**src/rtl/riscv_ctrl_pkg.sv**
```systemverilog
// -----------------------------------------------------------------------------
// riscv_ctrl_pkg
// Shared constants for the RV32I multi-cycle controller: major opcodes,
// immediate-generator format codes, PC/write-back mux codes, FSM state
// encoding and the instruction classes produced by the decoder.
// -----------------------------------------------------------------------------
package riscv_ctrl_pkg;

   // RV32I major opcodes (instr[6:0])
   localparam logic [6:0] OPC_LUI    = 7'b0110111;
   localparam logic [6:0] OPC_AUIPC  = 7'b0010111;
   localparam logic [6:0] OPC_JAL    = 7'b1101111;
   localparam logic [6:0] OPC_JALR   = 7'b1100111;
   localparam logic [6:0] OPC_BRANCH = 7'b1100011;
   localparam logic [6:0] OPC_LOAD   = 7'b0000011;
   localparam logic [6:0] OPC_STORE  = 7'b0100011;
   localparam logic [6:0] OPC_OP_IMM = 7'b0010011;
   localparam logic [6:0] OPC_OP     = 7'b0110011;

   // Immediate-generator format codes; code 1 is reserved and never issued
   localparam logic [2:0] IMM_I    = 3'd0;
   localparam logic [2:0] IMM_ISH  = 3'd2;
   localparam logic [2:0] IMM_S    = 3'd3;
   localparam logic [2:0] IMM_B    = 3'd4;
   localparam logic [2:0] IMM_U    = 3'd5;
   localparam logic [2:0] IMM_J    = 3'd6;
   localparam logic [2:0] IMM_PASS = 3'd7;

   // Next-PC mux codes
   localparam logic [1:0] PC_PLUS4  = 2'd0;
   localparam logic [1:0] PC_ALU    = 2'd1;
   localparam logic [1:0] PC_BRANCH = 2'd2;

   // Register write-back mux codes
   localparam logic [1:0] WB_ALU  = 2'd0;
   localparam logic [1:0] WB_MEM  = 2'd1;
   localparam logic [1:0] WB_PC4  = 2'd2;
   localparam logic [1:0] WB_IMM  = 2'd3;

   // Sequencer states; encoding is visible on state_o
   typedef enum logic [2:0] {
      ST_FETCH  = 3'd0,
      ST_DECODE = 3'd1,
      ST_EXEC   = 3'd2,
      ST_MEM    = 3'd3,
      ST_WB     = 3'd4,
      ST_TRAP   = 3'd5,
      ST_BOOT   = 3'd7
   } state_e;

   // Instruction classes that steer the EXEC/MEM/WB path
   typedef enum logic [2:0] {
      CLS_ALU     = 3'd0,
      CLS_LOAD    = 3'd1,
      CLS_STORE   = 3'd2,
      CLS_BRANCH  = 3'd3,
      CLS_JUMP    = 3'd4,
      CLS_ILLEGAL = 3'd5
   } instr_class_e;

endpackage

```
**src/rtl/multicycle_ctrl_decode.sv**
```systemverilog
// -----------------------------------------------------------------------------
// multicycle_ctrl_decode
// Purely combinational opcode decoder for the multi-cycle controller.
// Ports:
//   opcode    in  7  instr[6:0]
//   funct3    in  3  instr[14:12] (selects shift-immediate format)
//   cls       out    instruction class
//   imm_sel   out 3  immediate-generator format code
//   wb_sel    out 2  write-back source
//   alu_a_sel out 1  0 = rs1, 1 = PC
//   alu_b_sel out 1  0 = rs2, 1 = immediate
//   illegal   out 1  opcode is not an RV32I opcode handled by the core
// -----------------------------------------------------------------------------
module multicycle_ctrl_decode
   import riscv_ctrl_pkg::*;
(
   input  logic [6:0]   opcode,
   input  logic [2:0]   funct3,
   output instr_class_e cls,
   output logic [2:0]   imm_sel,
   output logic [1:0]   wb_sel,
   output logic         alu_a_sel,
   output logic         alu_b_sel,
   output logic         illegal
);

   // Opcode to class and datapath-select table
   always_comb begin
      cls       = CLS_ILLEGAL;
      imm_sel   = IMM_PASS;
      wb_sel    = WB_ALU;
      alu_a_sel = 1'b0;
      alu_b_sel = 1'b1;
      illegal   = 1'b1;
      case (opcode)
         OPC_OP_IMM: begin
            cls     = CLS_ALU;
            illegal = 1'b0;
            // SLLI/SRLI/SRAI carry a 5-bit shamt rather than a 12-bit imm
            if ((funct3 == 3'b001) || (funct3 == 3'b101)) begin
               imm_sel = IMM_ISH;
            end else begin
               imm_sel = IMM_I;
            end
         end
         OPC_OP: begin
            cls       = CLS_ALU;
            illegal   = 1'b0;
            imm_sel   = IMM_PASS;
            alu_b_sel = 1'b0;
         end
         OPC_LOAD: begin
            cls     = CLS_LOAD;
            illegal = 1'b0;
            imm_sel = IMM_I;
            wb_sel  = WB_MEM;
         end
         OPC_STORE: begin
            cls     = CLS_STORE;
            illegal = 1'b0;
            imm_sel = IMM_S;
         end
         OPC_BRANCH: begin
            cls       = CLS_BRANCH;
            illegal   = 1'b0;
            imm_sel   = IMM_B;
            alu_a_sel = 1'b1;
         end
         OPC_JAL: begin
            cls       = CLS_JUMP;
            illegal   = 1'b0;
            imm_sel   = IMM_J;
            wb_sel    = WB_PC4;
            alu_a_sel = 1'b1;
         end
         OPC_JALR: begin
            cls     = CLS_JUMP;
            illegal = 1'b0;
            imm_sel = IMM_I;
            wb_sel  = WB_PC4;
         end
         OPC_LUI: begin
            cls     = CLS_ALU;
            illegal = 1'b0;
            imm_sel = IMM_U;
            wb_sel  = WB_IMM;
         end
         OPC_AUIPC: begin
            cls       = CLS_ALU;
            illegal   = 1'b0;
            imm_sel   = IMM_U;
            alu_a_sel = 1'b1;
         end
         default: begin
            cls     = CLS_ILLEGAL;
            illegal = 1'b1;
         end
      endcase
   end

endmodule

```
**src/rtl/multicycle_ctrl.sv**
```systemverilog
// -----------------------------------------------------------------------------
// multicycle_ctrl
// FETCH/DECODE/EXEC/MEM/WB sequencer for the single-memory-port RV32I core.
// All outputs are decoded combinationally from the state register, the IR
// contents and mem_ready; the block holds no datapath values.
// Build option: define ILLEGAL_TRAP_EN to lock up in TRAP on an illegal
// opcode (exit only via rst_n); otherwise illegal opcodes retire as NOPs.
// Ports:
//   clk, rst_n            clock, asynchronous active-low reset
//   instr[31:0]           IR contents, valid from DECODE onward
//   mem_ready, br_taken   memory completion, branch comparator result
//   mem_req/mem_we/mem_addr_sel   shared memory request
//   ir_we, pc_we, pc_sel[1:0], reg_we, wb_sel[1:0]   datapath strobes/muxes
//   imm_sel[2:0], alu_a_sel, alu_b_sel                operand selects
//   state_o[2:0], mem_err, illegal                    status
// Parameters: MEM_WAIT_MAX (0 disables the timeout), CNT_W with
//   2**CNT_W > MEM_WAIT_MAX.
// -----------------------------------------------------------------------------
module multicycle_ctrl
   import riscv_ctrl_pkg::*;
#(
   parameter int MEM_WAIT_MAX = 15,
   parameter int CNT_W        = 4
) (
   input  logic        clk,
   input  logic        rst_n,
   input  logic [31:0] instr,
   input  logic        mem_ready,
   input  logic        br_taken,
   output logic        mem_req,
   output logic        mem_we,
   output logic        mem_addr_sel,
   output logic        ir_we,
   output logic        pc_we,
   output logic [1:0]  pc_sel,
   output logic [2:0]  imm_sel,
   output logic        alu_a_sel,
   output logic        alu_b_sel,
   output logic        reg_we,
   output logic [1:0]  wb_sel,
   output logic [2:0]  state_o,
   output logic        mem_err,
   output logic        illegal
);

   localparam logic             TMO_EN   = (MEM_WAIT_MAX != 0);
   localparam logic [CNT_W-1:0] WAIT_LIM = CNT_W'(MEM_WAIT_MAX);

   state_e           state_q;
   state_e           state_d;
   logic [CNT_W-1:0] cnt_q;
   logic [CNT_W-1:0] cnt_d;

   instr_class_e     dec_cls_s;
   logic [2:0]       dec_imm_sel_s;
   logic [1:0]       dec_wb_sel_s;
   logic             dec_a_sel_s;
   logic             dec_b_sel_s;
   logic             dec_illegal_s;
   logic             wait_expired_s;
   logic [CNT_W-1:0] cnt_wait_s;
   logic             unused_instr_s;

   // Upper IR fields are consumed by the immediate generator, not here
   assign unused_instr_s = ^{instr[31:15]};

   multicycle_ctrl_decode u_decode (
      .opcode    (instr[6:0]),
      .funct3    (instr[14:12]),
      .cls       (dec_cls_s),
      .imm_sel   (dec_imm_sel_s),
      .wb_sel    (dec_wb_sel_s),
      .alu_a_sel (dec_a_sel_s),
      .alu_b_sel (dec_b_sel_s),
      .illegal   (dec_illegal_s)
   );

   // Timeout fires when the wait count has reached the limit; the counter
   // then restarts so the request is retried with a fresh budget.
   assign wait_expired_s = TMO_EN && (cnt_q == WAIT_LIM);
   assign cnt_wait_s     = (wait_expired_s || !TMO_EN) ? CNT_W'(0) : (cnt_q + CNT_W'(1));

   // State and wait-counter registers
   always_ff @(posedge clk or negedge rst_n) begin
      if (!rst_n) begin
         state_q <= ST_BOOT;
         cnt_q   <= CNT_W'(0);
      end else begin
         state_q <= state_d;
         cnt_q   <= cnt_d;
      end
   end

   // Next-state and Moore/handshake output decode
   always_comb begin
      state_d      = state_q;
      cnt_d        = CNT_W'(0);
      mem_req      = 1'b0;
      mem_we       = 1'b0;
      mem_addr_sel = 1'b0;
      ir_we        = 1'b0;
      pc_we        = 1'b0;
      pc_sel       = PC_PLUS4;
      imm_sel      = dec_imm_sel_s;
      alu_a_sel    = 1'b0;
      alu_b_sel    = 1'b0;
      reg_we       = 1'b0;
      wb_sel       = WB_ALU;
      mem_err      = 1'b0;
      illegal      = 1'b0;
      case (state_q)
         ST_BOOT: begin
            imm_sel = IMM_PASS;
            state_d = ST_FETCH;
         end
         ST_FETCH: begin
            imm_sel = IMM_PASS;
            mem_req = 1'b1;
            // ready wins over a timeout landing in the same cycle
            if (mem_ready) begin
               ir_we   = 1'b1;
               state_d = ST_DECODE;
            end else begin
               mem_err = wait_expired_s;
               cnt_d   = cnt_wait_s;
            end
         end
         ST_DECODE: begin
            if (dec_illegal_s) begin
`ifdef ILLEGAL_TRAP_EN
               state_d = ST_TRAP;
`else
               state_d = ST_WB;
`endif
            end else begin
               state_d = ST_EXEC;
            end
         end
         ST_EXEC: begin
            alu_a_sel = dec_a_sel_s;
            alu_b_sel = dec_b_sel_s;
            case (dec_cls_s)
               CLS_LOAD, CLS_STORE: begin
                  state_d = ST_MEM;
               end
               CLS_BRANCH: begin
                  pc_we   = 1'b1;
                  pc_sel  = br_taken ? PC_BRANCH : PC_PLUS4;
                  state_d = ST_FETCH;
               end
               default: begin
                  state_d = ST_WB;
               end
            endcase
         end
         ST_MEM: begin
            mem_req      = 1'b1;
            mem_addr_sel = 1'b1;
            mem_we       = (dec_cls_s == CLS_STORE);
            if (mem_ready) begin
               if (dec_cls_s == CLS_STORE) begin
                  pc_we   = 1'b1;
                  pc_sel  = PC_PLUS4;
                  state_d = ST_FETCH;
               end else begin
                  state_d = ST_WB;
               end
            end else begin
               mem_err = wait_expired_s;
               cnt_d   = cnt_wait_s;
            end
         end
         ST_WB: begin
            pc_we   = 1'b1;
            state_d = ST_FETCH;
            // illegal opcodes arriving here retire as a NOP: PC+4 only
            if (dec_illegal_s) begin
               reg_we = 1'b0;
               pc_sel = PC_PLUS4;
               wb_sel = WB_ALU;
            end else begin
               reg_we = (instr[11:7] != 5'd0);
               wb_sel = dec_wb_sel_s;
               pc_sel = (dec_cls_s == CLS_JUMP) ? PC_ALU : PC_PLUS4;
            end
         end
         ST_TRAP: begin
            imm_sel = IMM_PASS;
            state_d = ST_TRAP;
`ifdef ILLEGAL_TRAP_EN
            illegal = 1'b1;
`else
            illegal = 1'b0;
`endif
         end
         default: begin
            imm_sel = IMM_PASS;
            state_d = ST_BOOT;
         end
      endcase
   end

   assign state_o = state_q;

endmodule

```
**config.mk**
```make
export PLATFORM = ihp-sg13g2
export DESIGN_NAME = multicycle_ctrl
export DESIGN_NICKNAME = d
export VERILOG_FILES = /design/src/rtl/riscv_ctrl_pkg.sv /design/src/rtl/multicycle_ctrl_decode.sv /design/src/rtl/multicycle_ctrl.sv
export SDC_FILE = /design/constraint.sdc
export NUM_CORES = 1
export LEC_CHECK = 0
export ABC_CLOCK_PERIOD_IN_PS = 1000
export BUFFER_PORTS_ARGS = -buffer_cell sg13g2_buf_2
export CAP_MARGIN = 30
export CORE_AREA = 20 20 83 86
export DETAILED_ROUTE_END_ITERATION = 8
export DIE_AREA = 0 0 103 106
export PLACE_DENSITY_LB_ADDON = 0.15
export SLEW_MARGIN = 15
export SYNTH_ARGS = -nofsm -noshare
export SYNTH_HDL_FRONTEND = slang
export SYNTH_SLANG_ARGS = --single-unit
```
**constraint.sdc**
```tcl
create_clock -name clk -period 1 [get_ports clk]
set_input_delay 0.25 -clock clk [delete_from_list [all_inputs] [get_ports clk]]
set_output_delay 0.25 -clock clk [all_outputs]
set_load 0.01 [all_outputs]
```
; ---- Word-level counts from Yosys, hierarchy flattened
; Index checks and enable logic that the tools add are counted.
[word_totals]
word_cells = 79
ff_bits = 7
[classes]
reduce_logical = 14
addsub = 1
mux = 38
n_eq_ne = 24
[ops]
columns = operator, count
row1 = 3-bit case mux with 6 select lines, 2
row2 = "7-bit by 6-bit == test with 1-bit output, second input constant", 3
row3 = "7-bit == test, second input constant", 3
row4 = 1-bit two-way mux, 18
row5 = "3-bit == test, second input constant", 5
row6 = 3-bit two-way mux, 5
row7 = 3-bit case mux with 5 select lines, 1
row8 = "7-bit by 5-bit == test with 1-bit output, second input constant", 2
row9 = "3-bit by 2-bit == test with 1-bit output, second input constant", 4
row10 = 4-bit two-way mux, 3
row11 = 2-bit OR reduction, 6
row12 = 2-bit two-way mux, 5
row13 = "3-bit by 1-bit == test with 1-bit output, second input constant", 3
row14 = 9-bit OR reduction, 1
row15 = 4-bit OR reduction, 2
row16 = "7-bit by 2-bit == test with 1-bit output, second input constant", 1
row17 = 2-bit case mux with 3 select lines, 1
row18 = 3-bit case mux with 2 select lines, 1
row19 = 5-bit nonzero test, 1
row20 = "4-bit by 1-bit adder with 4-bit output, second input constant", 1
row21 = "4-bit == test, second input constant", 1
row22 = "2-bit != test, second input constant", 2
row23 = 2-bit case mux with 2 select lines, 1
row24 = 3-bit logical NOT, 1
row25 = other kinds (4), 4

; ---- Longest topological paths before layout
; Gate-level depths: netlist of the first run.
[logic_depth]
ltp_word = 7
ltp_mapped = 5

; ---- By module
; From an unflattened synthesis of the first run, not the netlist that was laid out.
[hier_totals]
cells_unflattened = 127
area_unflattened_um2 = 1496.8
[by_module_without_submodules]
columns = module, n_inst, cells_each, area_per_inst_um2
row1 = multicycle_ctrl, 1, 78, 1027.0
row2 = multicycle_ctrl_decode, 1, 49, 469.8

; ---- Least setup slack after synthesis of the first run
; OpenSTA, ideal clock, no wires.
[synth_timing]
path_kind = input port to output port
startpoint = input port instr[0]
endpoint = output port imm_sel[0]
required_time_ns = 0.750
path_slack_ns = -0.022
t_arrival_ns = 0.772
cell_stages = 5
n_path_buf = 1
cell_sequence = nand2_1 buf_4 nor4_1 nor3_1 o21ai_1
[synth_via]
elab_chain_len = 4
elab_cells_between_ends = 12
[synth_rtl]
columns = item, line_no
row1 = start: declaration, multicycle_ctrl.sv:27  ; input logic [31:0] instr,
row2 = 7-bit by 2-bit == test with 1-bit output (tied with other cells), multicycle_ctrl_decode.sv:35  ; case (opcode)
row3 = 2-bit OR reduction (no line), -
row4 = 3-bit case mux with 6 select lines (*), multicycle_ctrl_decode.sv:35
row5 = 3-bit two-way mux (*), multicycle_ctrl.sv:111  ; case (state_q)
row6 = end: declaration, multicycle_ctrl.sv:36  ; output logic [2:0] imm_sel,
; Mark *: on every way between the ends. The rest lies on a longest branch, timed or not.

; ---- Worst setup path in the final report of the first run
[layout_timing]
startpoint = register state_q[1] (netlist: state_o[1])
endpoint = output port mem_err
[layout_via]
elab_chain_len = 3
elab_cells_between_ends = 4
[layout_rtl]
columns = item, line_no
row1 = start: declaration, multicycle_ctrl.sv:49  ; state_e state_q;
row2 = start signal: assignment, multicycle_ctrl.sv:89  ; state_q <= state_d;
row3 = 3-bit by 2-bit == test with 1-bit output or 3-bit logical NOT (tied branches), multicycle_ctrl.sv:111
row4 = 2-bit OR reduction (no line) (*), -
row5 = 1-bit two-way mux (*), -
row6 = end: declaration, multicycle_ctrl.sv:42  ; output logic mem_err,
; Marks and branches as above.

==> key figures, run 1 <==
Setup path
  – CP Buf/Inv Count: 2
  – CP Cell Sequence: buf_2 > xnor2_1 > and2_1 > nand2_2 > nor3_2 > buf_2
  – Crit path kind: flip-flop to output pin
  – CP max FO: 5
  – Worst path max stage delay: 220 ps
  – CP Launch Type: flip-flop
  – Most used cell, CP: buf_2
  – Req. time, crit path: ~750 ps
  – Worst path top cell family by delay: simple AND/OR/NAND/NOR gates
  – CP Depth: 6
  – Reg2Reg Depth: 8
  – Critical Path Sink Type: output pin
  – Slowest CP cell: dfrbpq_2
  – Crit path DAT: approximately 900 ps

Floorplan
  – Initial core utilization: 38.7%
  – Io pins: between 50 and 60
  – Tapcell count: 0
  – Die Ht: roughly 110 µm
  – Die ar.: around 11000 µm²
  – Die X: about 100 µm
  – # rows: 16
  – Core area: 3770 µm²

Synthesis
  – Syn_nets: 160
  – Synth Instances: ~120
  – Syn. warnings: 1
  – #FFs+latches synth: 7
  – Mapped cell area: around 1500 µm²
  – Main synth FF type: dfrbpq_1
  – Post-Syn Area per Cell: around 12 µm²
  – Distinct cells, synth: 31
  – Sequential fraction of the synthesis area: a little under a quarter

Global routing
  – Metal2 Use GR: roughly 17%
  – GRT Total Usage: ~5.7%
  – Metal3 GRT Util: about 7%
  – Initial antenna violation count: 0
  – Grt peak-use layer: Metal2
  – Metal4 GRT Util: 0%
  – Vias in the first global route: 1180
  – Maximum number of pins on one net before global-route repair: 9
  – First-pass GRT wire length: roughly 7000 µm
  – Total grt overflow: 0

Flow run
  – Maxcap violations: 0

Place
  – Buffers on Ports: 36
  – Cell total after placement: about 200
  – Dpl cell area: around 2100 µm²
  – HPWL after DPL: around 3500 µm
  – GPL Wtd Cong: between 0.5 and 0.6

Pwr
  – Pwr Total: roughly 1.5 mW
  – Maximum vdd ir drop: between 0.002 and 0.003 V
  – Combinational share of power: between 50% and 60%
  – NetSw: 0.526 mW
  – Clock power frac: 9.0%
  – Seq pwr share: 34.8%
  – Net Sw Frac: 35.7%
  – Int Power: 0.949 mW
  – Leak pwr: approximately 94 nW
  – P per Cell Area: slightly below 600 nW/µm²

Detailed routing
  – Total Routed Length: around 4700 µm
  – First-pass DRT Iterations: 4
  – Starting DRT DRC Count: around 110
  – Drt via density: ~5.4
  – Via count: ~1200
  – Post-route ant nets: 0
  – WL/cell: around 21 µm
  – DR DRC count: 0

Timing
  – Fin worst setup slack: -173 ps
  – Final setup TNS: -2110 ps
  – Max-fanout violation count: 0
  – Fin. max-slew vios: 0
  – Count of final hold-check violations: 0
  – Achievable frequency: between 0.8 and 0.9 GHz
  – Fin crit period: roughly 1200 ps
  – Clock skew: about 1.5 ps
  – Unrepaired setup endpoints after global routing: yes
  – Max_slew headroom: 92.5%
  – Least-Margin Pin Slew: 189 ps
  – Final period util: 117%
  – Min Hold Slack: 308 ps
  – Setup violators final: 15

Run status
  – Violated checks: setup timing
  – Status: finished with violations

Final layout
  – # fillers: 208
  – Finished Layout Cells: around 220
  – Area Growth Syn to Fin: 73.4%
  – Ant diodes: 0
  – Final #Nets: between 200 and 300
  – Final Instance Area: approximately 2500 µm²
  – Share of post-route cells with drive strength above 1: a little over a third

Hold path
  – Hold Crit Depth: 1
  – Worst hold path type: flip-flop to flip-flop

Clock tree
  – # hold bufs at CTS: 0
  – Longest Clk Path Bufs: 2
  – Max H-tree Level: 1
  – Inserted Clock Buffers: 3
  – TritonCTS clock tree: done
  – CTS clk-pin slew, worst paths: 50 ps
  – Clock sinks: 7
  – Clock Tree Root: buf_2
  – Clock latency on the worst-skew pair: approximately 150 ps
==> synth_stat cells, drive strengths merged (3+ instances only) <==
library cell	n	area share [%]
and2	7	4.3
nand3	5	3.1
a21oi	8	5.0
dfrbpq	7	23
nand2	9	4.5
nor4	3	2.2
o21ai	5	3.1
a221oi	3	3.0
inv	8	3.0
nand2b	5	3.1
nor3	12	7.4
buf	8	6.2
or2	3	1.9
nor2b	3	2.1
nor2	16	8.2
xnor2	5	5.0
nand4	5	3.7
==> routing by layer <==
metal,vias to the layer above,wire (µm)
Metal5,-,0
Metal1,628,-
Metal4,0,75
Metal3,15,1730
Metal2,553,2900
==> sequential cells by signal, summed over array words and instances (netlist names) <==
register / flops
cnt_q: 4
state_o: 3
==> cells by family (layout without fill, tap and decap cells) <==
family	count (synthesis)	in the layout	share of synthesized area [%]
compound gates	18	18	12.7
xor+xnor	6	6	5.96
buf+inv	16	114	9.18
flops	7	7	23.4
mux	1	1	1.24
other cells	1	1	0.496
simple gates	75	75	47.0
==> layout by cell type (no fill, tap or decap), types with 6 or more instances in the layout <==
cell type,count
buf_8,6
inv_1,7
and2_1,7
a21oi_1,8
buf_2,43
nor2_1,11
nor3_2,7
buf_1,53
==> metrics by stage <==
stage | utilization, % | setup slack [ps]
global placement | 55.9 | -179
finish | 67.2 | -173
CTS | 64.8 | -176
global route | 67.2 | -258
detailed placement | 55.9 | -239
floorplan | - | 6.66
==> repair_timing <==
item | 4_1_cts | 5_1_grt
endpoints found under the setup margin | 16 | 25
gates resized for setup | 29 | 17
pin swaps | 16 | 16
setup buffers | 17 | 8
==> area by class of cell <==
| class | instances | area [µm²] | share of cell area [%] |
|---|---|---|---|
| Sequential cell | 7 | 348 | 13.7 |
| Tie cell | 1 | 7.26 | 0.286 |
| Multi-Input combinational cell | 100 | 1100 | 43.3 |
| Clock inverter | 1 | 5.44 | 0.215 |
| Clock buffer | 3 | 27.2 | 1.07 |
| Inverter | 8 | 54.4 | 2.15 |
| Timing Repair Buffer | 102 | 994 | 39.2 |
==> power groups by stage <==
stage	sequential, mW	clock [mW]	combinational (mW)
floorplan	0.489	0	0.340
global placement	0.502	0	0.601
detailed placement	0.506	0	0.611
CTS	0.506	0.133	0.788
global route	0.519	0.147	0.917
finish	0.513	0.133	0.830
==> path summary, 6_finish.rpt <==
path	startpoint	endpoint	slack, ps
min reg2reg	cnt_q[0]	cnt_q[0]	310
max reg2reg	state_o[0]	state_o[0]	90
max	state_o[1]	mem_err	-170
max in group asynchronous	rst_n	cnt_q[2]	640
min	cnt_q[0]	cnt_q[0]	310
min in group asynchronous	rst_n	state_o[0]	340
Power figures use the tool's default switching activity.
==> inputs of run 2 (changes only) <==
- SYNTH_HIERARCHICAL: default -> 1
==> key figures, run 2 <==
Run status
  – Status: finished with violations
  – Violated checks: setup timing

Place
  – Place WS: -384 ps (-145 ps)
  – Buffers on Ports: 36 (unchanged)
  – Dpl cell area: 2150 µm² (+2.1%)
  – GPL Wtd Cong: 0.512 (-3.4%)
  – HPWL after DPL: 3560 µm (+2.8%)

Floorplan
  – Die X: 103 µm (unchanged)
  – Core area: 3770 µm² (unchanged)
  – Io pins: 56 (unchanged)
  – Die Ht: 106 µm (unchanged)
  – # rows: 16 (unchanged)
  – Initial core utilization: 39.7% (+0.91 points)
  – Die ar.: 10900 µm² (unchanged)
  – Tapcell count: 0 (unchanged)

Synthesis
  – Count leader, synth: nor2_1
  – Area leader, netlist: dfrbpq_1
  – Main synth FF type: dfrbpq_1
  – Synth Instances: 127 (+2.4%)
  – Synth area leaders: dfrbpq_1 (23%), o21ai_1 (6.1%), nor2_1 (5.8%)
  – Share of the synthesized area in the top cell type: 22.9% (-0.54 points)
  – Sequential fraction of the synthesis area: 22.9% (-0.54 points)
  – Most frequent cells after synthesis: nor2_1 (12), inv_1 (10), o21ai_1 (10)
  – #FFs+latches synth: 7 (unchanged)
  – Syn_nets: 163 (+1.9%)
  – Post-Syn Area per Cell: 11.8 µm² (about the same)
  – Syn. warnings: 4 (+3)
  – Distinct cells, synth: 28 (-9.7%)
  – Mapped cell area: 1500 µm² (+2.4%)

Timing
  – Fin crit period: 1360 ps (+189 ps)
  – Fin worst setup slack: -362 ps (-189 ps)
  – Max-fanout violation count: 0 (unchanged)
  – Final period util: 136% (+19 points)
  – Setup violators final: 18 (+3)
  – Clock skew: 2.06 ps (+0.600 ps)
  – Min Hold Slack: 305 ps (-3.27 ps)
  – Count of final hold-check violations: 0 (unchanged)
  – Least-Margin Pin Slew: 212 ps (+23.6 ps)
  – Fin. max-slew vios: 0 (unchanged)
  – Unrepaired setup endpoints after global routing: yes
  – Max_slew headroom: 91.5% (-0.94 points)
  – Achievable frequency: 0.734 GHz (-14%)

Detailed routing
  – First-pass DRT Iterations: 4 (unchanged)
  – Metal4 routed wirelength: 275 µm (+270%)
  – Starting DRT DRC Count: 106 (+0.95%)
  – Wire length on Metal3: 1800 µm (+3.9%)
  – WL/cell: 21.8 µm (+3.1%)
  – Via count: 1222 (+2.2%)
  – Total Routed Length: 4930 µm (+5.0%)
  – Post-route ant nets: 0 (unchanged)
  – Metal2 Wirelength: 2860 µm (-1.2%)
  – DR DRC count: 0 (unchanged)
  – Top sig layer: Metal4
  – Drt via density: 5.41 (+0.37%)

Clock tree
  – Longest Clk Path Bufs: 2 (unchanged)
  – Clock sinks: 7 (unchanged)
  – CTS clk-pin slew, worst paths: 40 ps (about the same)
  – Clock Tree Root: buf_2
  – Clock latency on the worst-skew pair: 150 ps (about the same)
  – TritonCTS clock tree: done
  – Inserted Clock Buffers: 3 (unchanged)
  – Max H-tree Level: 1 (unchanged)

Final layout
  – Share of post-route cells with drive strength above 1: 36.3% (+0.70 points)
  – Ant diodes: 0 (unchanged)
  – Largest reg by FF count: cnt_q
  – Final Instance Area: 2720 µm² (+7.3%)
  – Max FFs per register: 4 (unchanged)
  – # fillers: 193 (-7.2%)
  – Area Growth Syn to Fin: 81.8%
  – Most frequent cells in the layout: buf_1 (50), buf_2 (45), nor2_1 (11)
  – Commonest non-fill, non-tap cell in the layout: buf_1
  – Final core utilization: 72.1% (+4.9 points)
  – Final #Nets: 263 (+1.5%)

Global routing
  – First-pass GRT wire length: 7570 µm (+7.7%)
  – Initial antenna violation count: 0 (unchanged)
  – GRT Total Usage: 6.29% (+0.62 points)
  – Vias in the first global route: 1225 (+3.8%)
  – Total grt overflow: 0 (unchanged)
  – Maximum number of pins on one net before global-route repair: 9 (unchanged)

Pwr
  – Pwr Total: 1.44 mW (-2.7%)
  – Maximum vdd ir drop: 0.00492 V (+75%)
  – Leak pwr: 87.1 nW (-7.3%)
  – P per Cell Area: 528 nW/µm² (-9.3%)

Hold path
  – Hold Crit Depth: 1 (unchanged)
  – Worst hold path type: flip-flop to flip-flop
  – Hold_sp: cnt_q[0]
  – WHS Endpoint: cnt_q[0]

Setup path
  – Reg2Reg Depth: 5 (-3)
  – Crit path DAT: 1110 ps (+190 ps)
  – Req. time, crit path: 750 ps (about the same)
  – R2R Path Start: state_o[1]
  – Critical Path Sink Type: output pin
  – CP max FO: 5 (unchanged)
  – RR Endpoint: cnt_q[3]
  – R2r setup slk: 80 ps (about the same)
  – CP Launch Type: input pin
  – Crit path kind: input pin to output pin

Flow run
  – Maxcap violations: 0 (unchanged)
[run 2: cells by family (layout without fill, tap and decap cells)]
logic type	after synthesis	in the layout	synth area share, %
mux	2	2	2.42
buf+inv	18	117	10.2
flops	7	7	22.9
xor+xnor	6	6	5.82
other cells	1	1	0.485
compound gates	20	20	13.2
simple gates	73	73	45.0
[run 2: worst max-delay path: stages]
cell and delay [ps]:
buf_16 60, buf_1 90, a21oi_1 100, nor3_2 50, o21ai_1 200, and2_1 140, a21oi_1 40, o21ai_1 90
buf_2 100
[run 2: report_power, final]
group / total, mW / internal, mW / switching (mW)
Clock: 0.125 / 0.0621 / 0.0630
Combinational: 0.781 / 0.403 / 0.378
Sequential: 0.530 / 0.468 / 0.0619
Total: 1.44 / 0.933 / 0.503
[run 2: area by class of cell]
| class | count | area, µm² | area share, % |
|---|---|---|---|
| Clock buffer | 3 | 27.2 | 1.00 |
| Clock inverter | 1 | 5.44 | 0.200 |
| Inverter | 10 | 68.9 | 2.53 |
| Multi-Input combinational cell | 101 | 1130 | 41.5 |
| Sequential cell | 7 | 348 | 12.8 |
| Tie cell | 1 | 7.26 | 0.267 |
| Timing Repair Buffer | 103 | 1130 | 41.7 |
[run 2: metrics by stage]
step,cells,setup TNS [ps]
2_1_floorplan,127,-2500
3_3_place_gp,206,-4210
3_5_place_dp,206,-4680
4_1_cts,223,-3820
5_1_grt,226,-5770
6_report,226,-4480
[run 2: timing repair]
action / in CTS / in global routing
hold buffers: 0 / 0
endpoints found under the hold margin: 0 / 0
setup buffers: 14 / 5
endpoints found under the setup margin: 19 / 20
gates resized for setup: 39 / 16
pin swaps: 23 / 9
[run 2: how the worst max path moves through the flow]
stage                         from        end  cells after the start
after floorplan           instr[6]      pc_we                      7
after global placement    instr[4]  pc_sel[0]                      8
after detailed placement  instr[4]  pc_sel[0]                      8
after CTS                 instr[4]  pc_sel[0]                      8
after global routing      instr[4]  pc_sel[0]                      8
final                     instr[4]      pc_we                      9
[run 2: routing by layer]
layer	global-route usage, %	vias up
Metal5	0	-
Metal4	0.552	0
Metal3	8.10	49
Metal2	18.2	534
Metal1	-	639
==> inputs of run 3 (changes only) <==
- CELL_PAD_IN_SITES_DETAIL_PLACEMENT: default -> 0
- CELL_PAD_IN_SITES_GLOBAL_PLACEMENT: default -> 2
- CORE_AREA: 20 20 83 86 -> default
- CORE_MARGIN: default -> 20
- CORE_UTILIZATION: default -> 22
- DIE_AREA: 0 0 103 106 -> default
==> key figures, run 3 (synthesized netlist as in run 2, its figures left out) <==
Floorplan
  – # rows: 21 (+5)
  – Core area: 6520 µm² (+73%)
  – Die Ht: 122 µm (+16%)
  – Die X: 122 µm (+19%)
  – Tapcell count: 0 (unchanged)
  – Initial core utilization: 23.0% (-17 points)
  – Io pins: 56 (unchanged)
  – Die ar.: 15000 µm² (+37%)

Detailed routing
  – Via count: 1210 (-0.98%)
  – Starting DRT DRC Count: 51 (-52%)
  – DR DRC count: 0 (unchanged)
  – Total Routed Length: 4720 µm (-4.4%)
  – Drt via density: 5.24 (-3.1%)
  – Post-route ant nets: 0 (unchanged)
  – WL/cell: 20.4 µm (-6.5%)
  – First-pass DRT Iterations: 4 (unchanged)

Global routing
  – First-pass GRT wire length: 7780 µm (+2.9%)
  – Metal3 GRT Util: 6.32% (-1.8 points)
  – Initial antenna violation count: 0 (unchanged)
  – Total grt overflow: 0 (unchanged)
  – GRT Total Usage: 4.34% (-2.0 points)
  – Metal2 Use GR: 11.7% (-6.4 points)
  – Metal4 GRT Util: 0% (-0.55 points)
  – Grt peak-use layer: Metal2
  – Vias in the first global route: 1246 (+1.7%)
  – Maximum number of pins on one net before global-route repair: 9 (unchanged)

Final layout
  – Final #Nets: 268 (+1.9%)
  – # fillers: 453 (+130%)
  – Finished Layout Cells: 231 (+2.2%)
  – Largest reg by FF count: cnt_q
  – Share of post-route cells with drive strength above 1: 37.7% (+1.4 points)
  – Commonest non-fill, non-tap cell in the layout: buf_1
  – Area Growth Syn to Fin: 77.6%
  – Max FFs per register: 4 (unchanged)
  – Most frequent cells in the layout: buf_1 (53), buf_2 (46), inv_1 (10), nor2_1 (10), o21ai_1 (10)
  – Ant diodes: 0 (unchanged)

Setup path
  – Worst path top cell family by delay: simple AND/OR/NAND/NOR gates
  – Slowest CP cell: a22oi_1
  – Crit path kind: input pin to output pin
  – Req. time, crit path: 750 ps (about the same)
  – CP Depth: 9 (unchanged)
  – CP Buf/Inv Count: 3 (unchanged)
  – Crit path DAT: 1110 ps (about the same)
  – Worst path max stage delay: 140 ps (-60 ps)
  – CP max FO: 5 (unchanged)
  – Critical Path Sink Type: output pin
  – CP Launch Type: input pin
  – CP Cell Sequence: buf_16 > nand2b_1 > a22oi_1 > nor2b_2 > o21ai_1 > or2_1 > buf_1 > a21oi_2 > buf_2
  – Reg2Reg Depth: 9 (+4)

Run status
  – Status: finished with violations
  – Violated checks: setup timing

Timing
  – Final period util: 136% (about the same)
  – Fin. max-slew vios: 0 (unchanged)
  – Final setup TNS: -4440 ps (+37.4 ps)
  – Clock skew: 3.86 ps (+1.80 ps)
  – Fin crit period: 1360 ps (-0.700 ps)
  – Setup violators final: 19 (+1)
  – Fin worst setup slack: -361 ps (+0.700 ps)
  – Achievable frequency: 0.735 GHz (about the same)
  – Max_slew headroom: 90.1% (-1.4 points)
  – Least-Margin Pin Slew: 248 ps (+36.1 ps)
  – Unrepaired setup endpoints after global routing: yes
  – Count of final hold-check violations: 0 (unchanged)
  – Max-fanout violation count: 0 (unchanged)

Pwr
  – Maximum vdd ir drop: 0.00374 V (-24%)
  – Pwr Total: 1.55 mW (+8.0%)
  – P per Cell Area: 584 nW/µm² (+11%)
  – Leak pwr: 251 nW (+190%)

Clock tree
  – CTS clk-pin slew, worst paths: 30 ps (about the same)
  – Clock Tree Root: buf_4
  – Inserted Clock Buffers: 3 (unchanged)
  – Longest Clk Path Bufs: 2 (unchanged)
  – Clock sinks: 7 (unchanged)
  – # hold bufs at CTS: 0 (unchanged)
  – Clock latency on the worst-skew pair: 160 ps (about the same)
  – TritonCTS clock tree: done
  – Max H-tree Level: 1 (unchanged)

Place
  – GPL Wtd Cong: 0.525 (+2.6%)
  – Buffers on Ports: 36 (unchanged)
  – Cell total after placement: 208 (+0.97%)
  – HPWL after DPL: 3780 µm (+6.1%)

Hold path
  – Worst hold path type: flip-flop to flip-flop
  – Hold Crit Depth: 1 (unchanged)

Flow run
  – Maxcap violations: 0 (unchanged)
## run 3: cell types whose count changed in the layout (fill, tap and decap cells not counted), moves of 2 or more
cell	before	now
buf_4	0	5
buf_16	6	2
buf_1	50	53
nand2_1	6	4
nand2_2	2	4
## run 3: worst reg2reg max path, stage delays in order (launching register included)
cell and delay [ps]:
dfrbpq_2 230, xnor2_1 120, buf_2 100, buf_1 60, buf_1 60, buf_1 60
buf_1 60, buf_1 70, nand2_1 60, a21oi_1 80
## run 3: power by group
group / internal, mW / switching [mW]
Clock: 0.113 / 0.0718
Combinational: 0.446 / 0.397
Sequential: 0.469 / 0.0557
Total: 1.03 / 0.524
## run 3: area by class of cell
class	instances	area (µm²)	area share, %
Clock inverter	1	5.44	0.205
Sequential cell	7	348	13.1
Tie cell	1	7.26	0.273
Timing Repair Buffer	108	1040	39.1
Inverter	10	67.1	2.53
Multi-Input combinational cell	101	1150	43.1
Clock buffer	3	43.5	1.64
## run 3: path summary, 6_finish.rpt
path                       slack (ps)       start          to
max in group asynchronous         640       rst_n    cnt_q[2]
min reg2reg                       300    cnt_q[0]    cnt_q[0]
max                              -360    instr[4]      reg_we
min in group asynchronous         340       rst_n  state_o[0]
min                               300    cnt_q[0]    cnt_q[0]
max reg2reg                       -40  state_o[0]  state_o[0]
## run 3: repair_timing
item / 4_1_cts / 5_1_grt
setup endpoints to repair: 20 / 21
setup buffers: 20 / 6
gates resized for setup: 29 / 18
pin swaps: 20 / 8
## run 3: routing by layer
layer | vias to the layer above | wire length (µm)
Metal1 | 651 | -
Metal2 | 534 | 2640
Metal4 | 0 | 99
Metal3 | 25 | 1980
Metal5 | - | 0
## run 3: metrics by stage
step / utilization, % / setup WS (ps) / cell area (µm²) / hold WS [ps]
floorplan: - / -321 / 1600 / 270
global placement: 33.4 / -354 / 2180 / 283
detailed placement: 33.4 / -380 / 2180 / 293
CTS: 39.2 / -350 / 2550 / 304
global route: 40.8 / -449 / 2660 / 317
finish: 40.8 / -361 / 2660 / 305
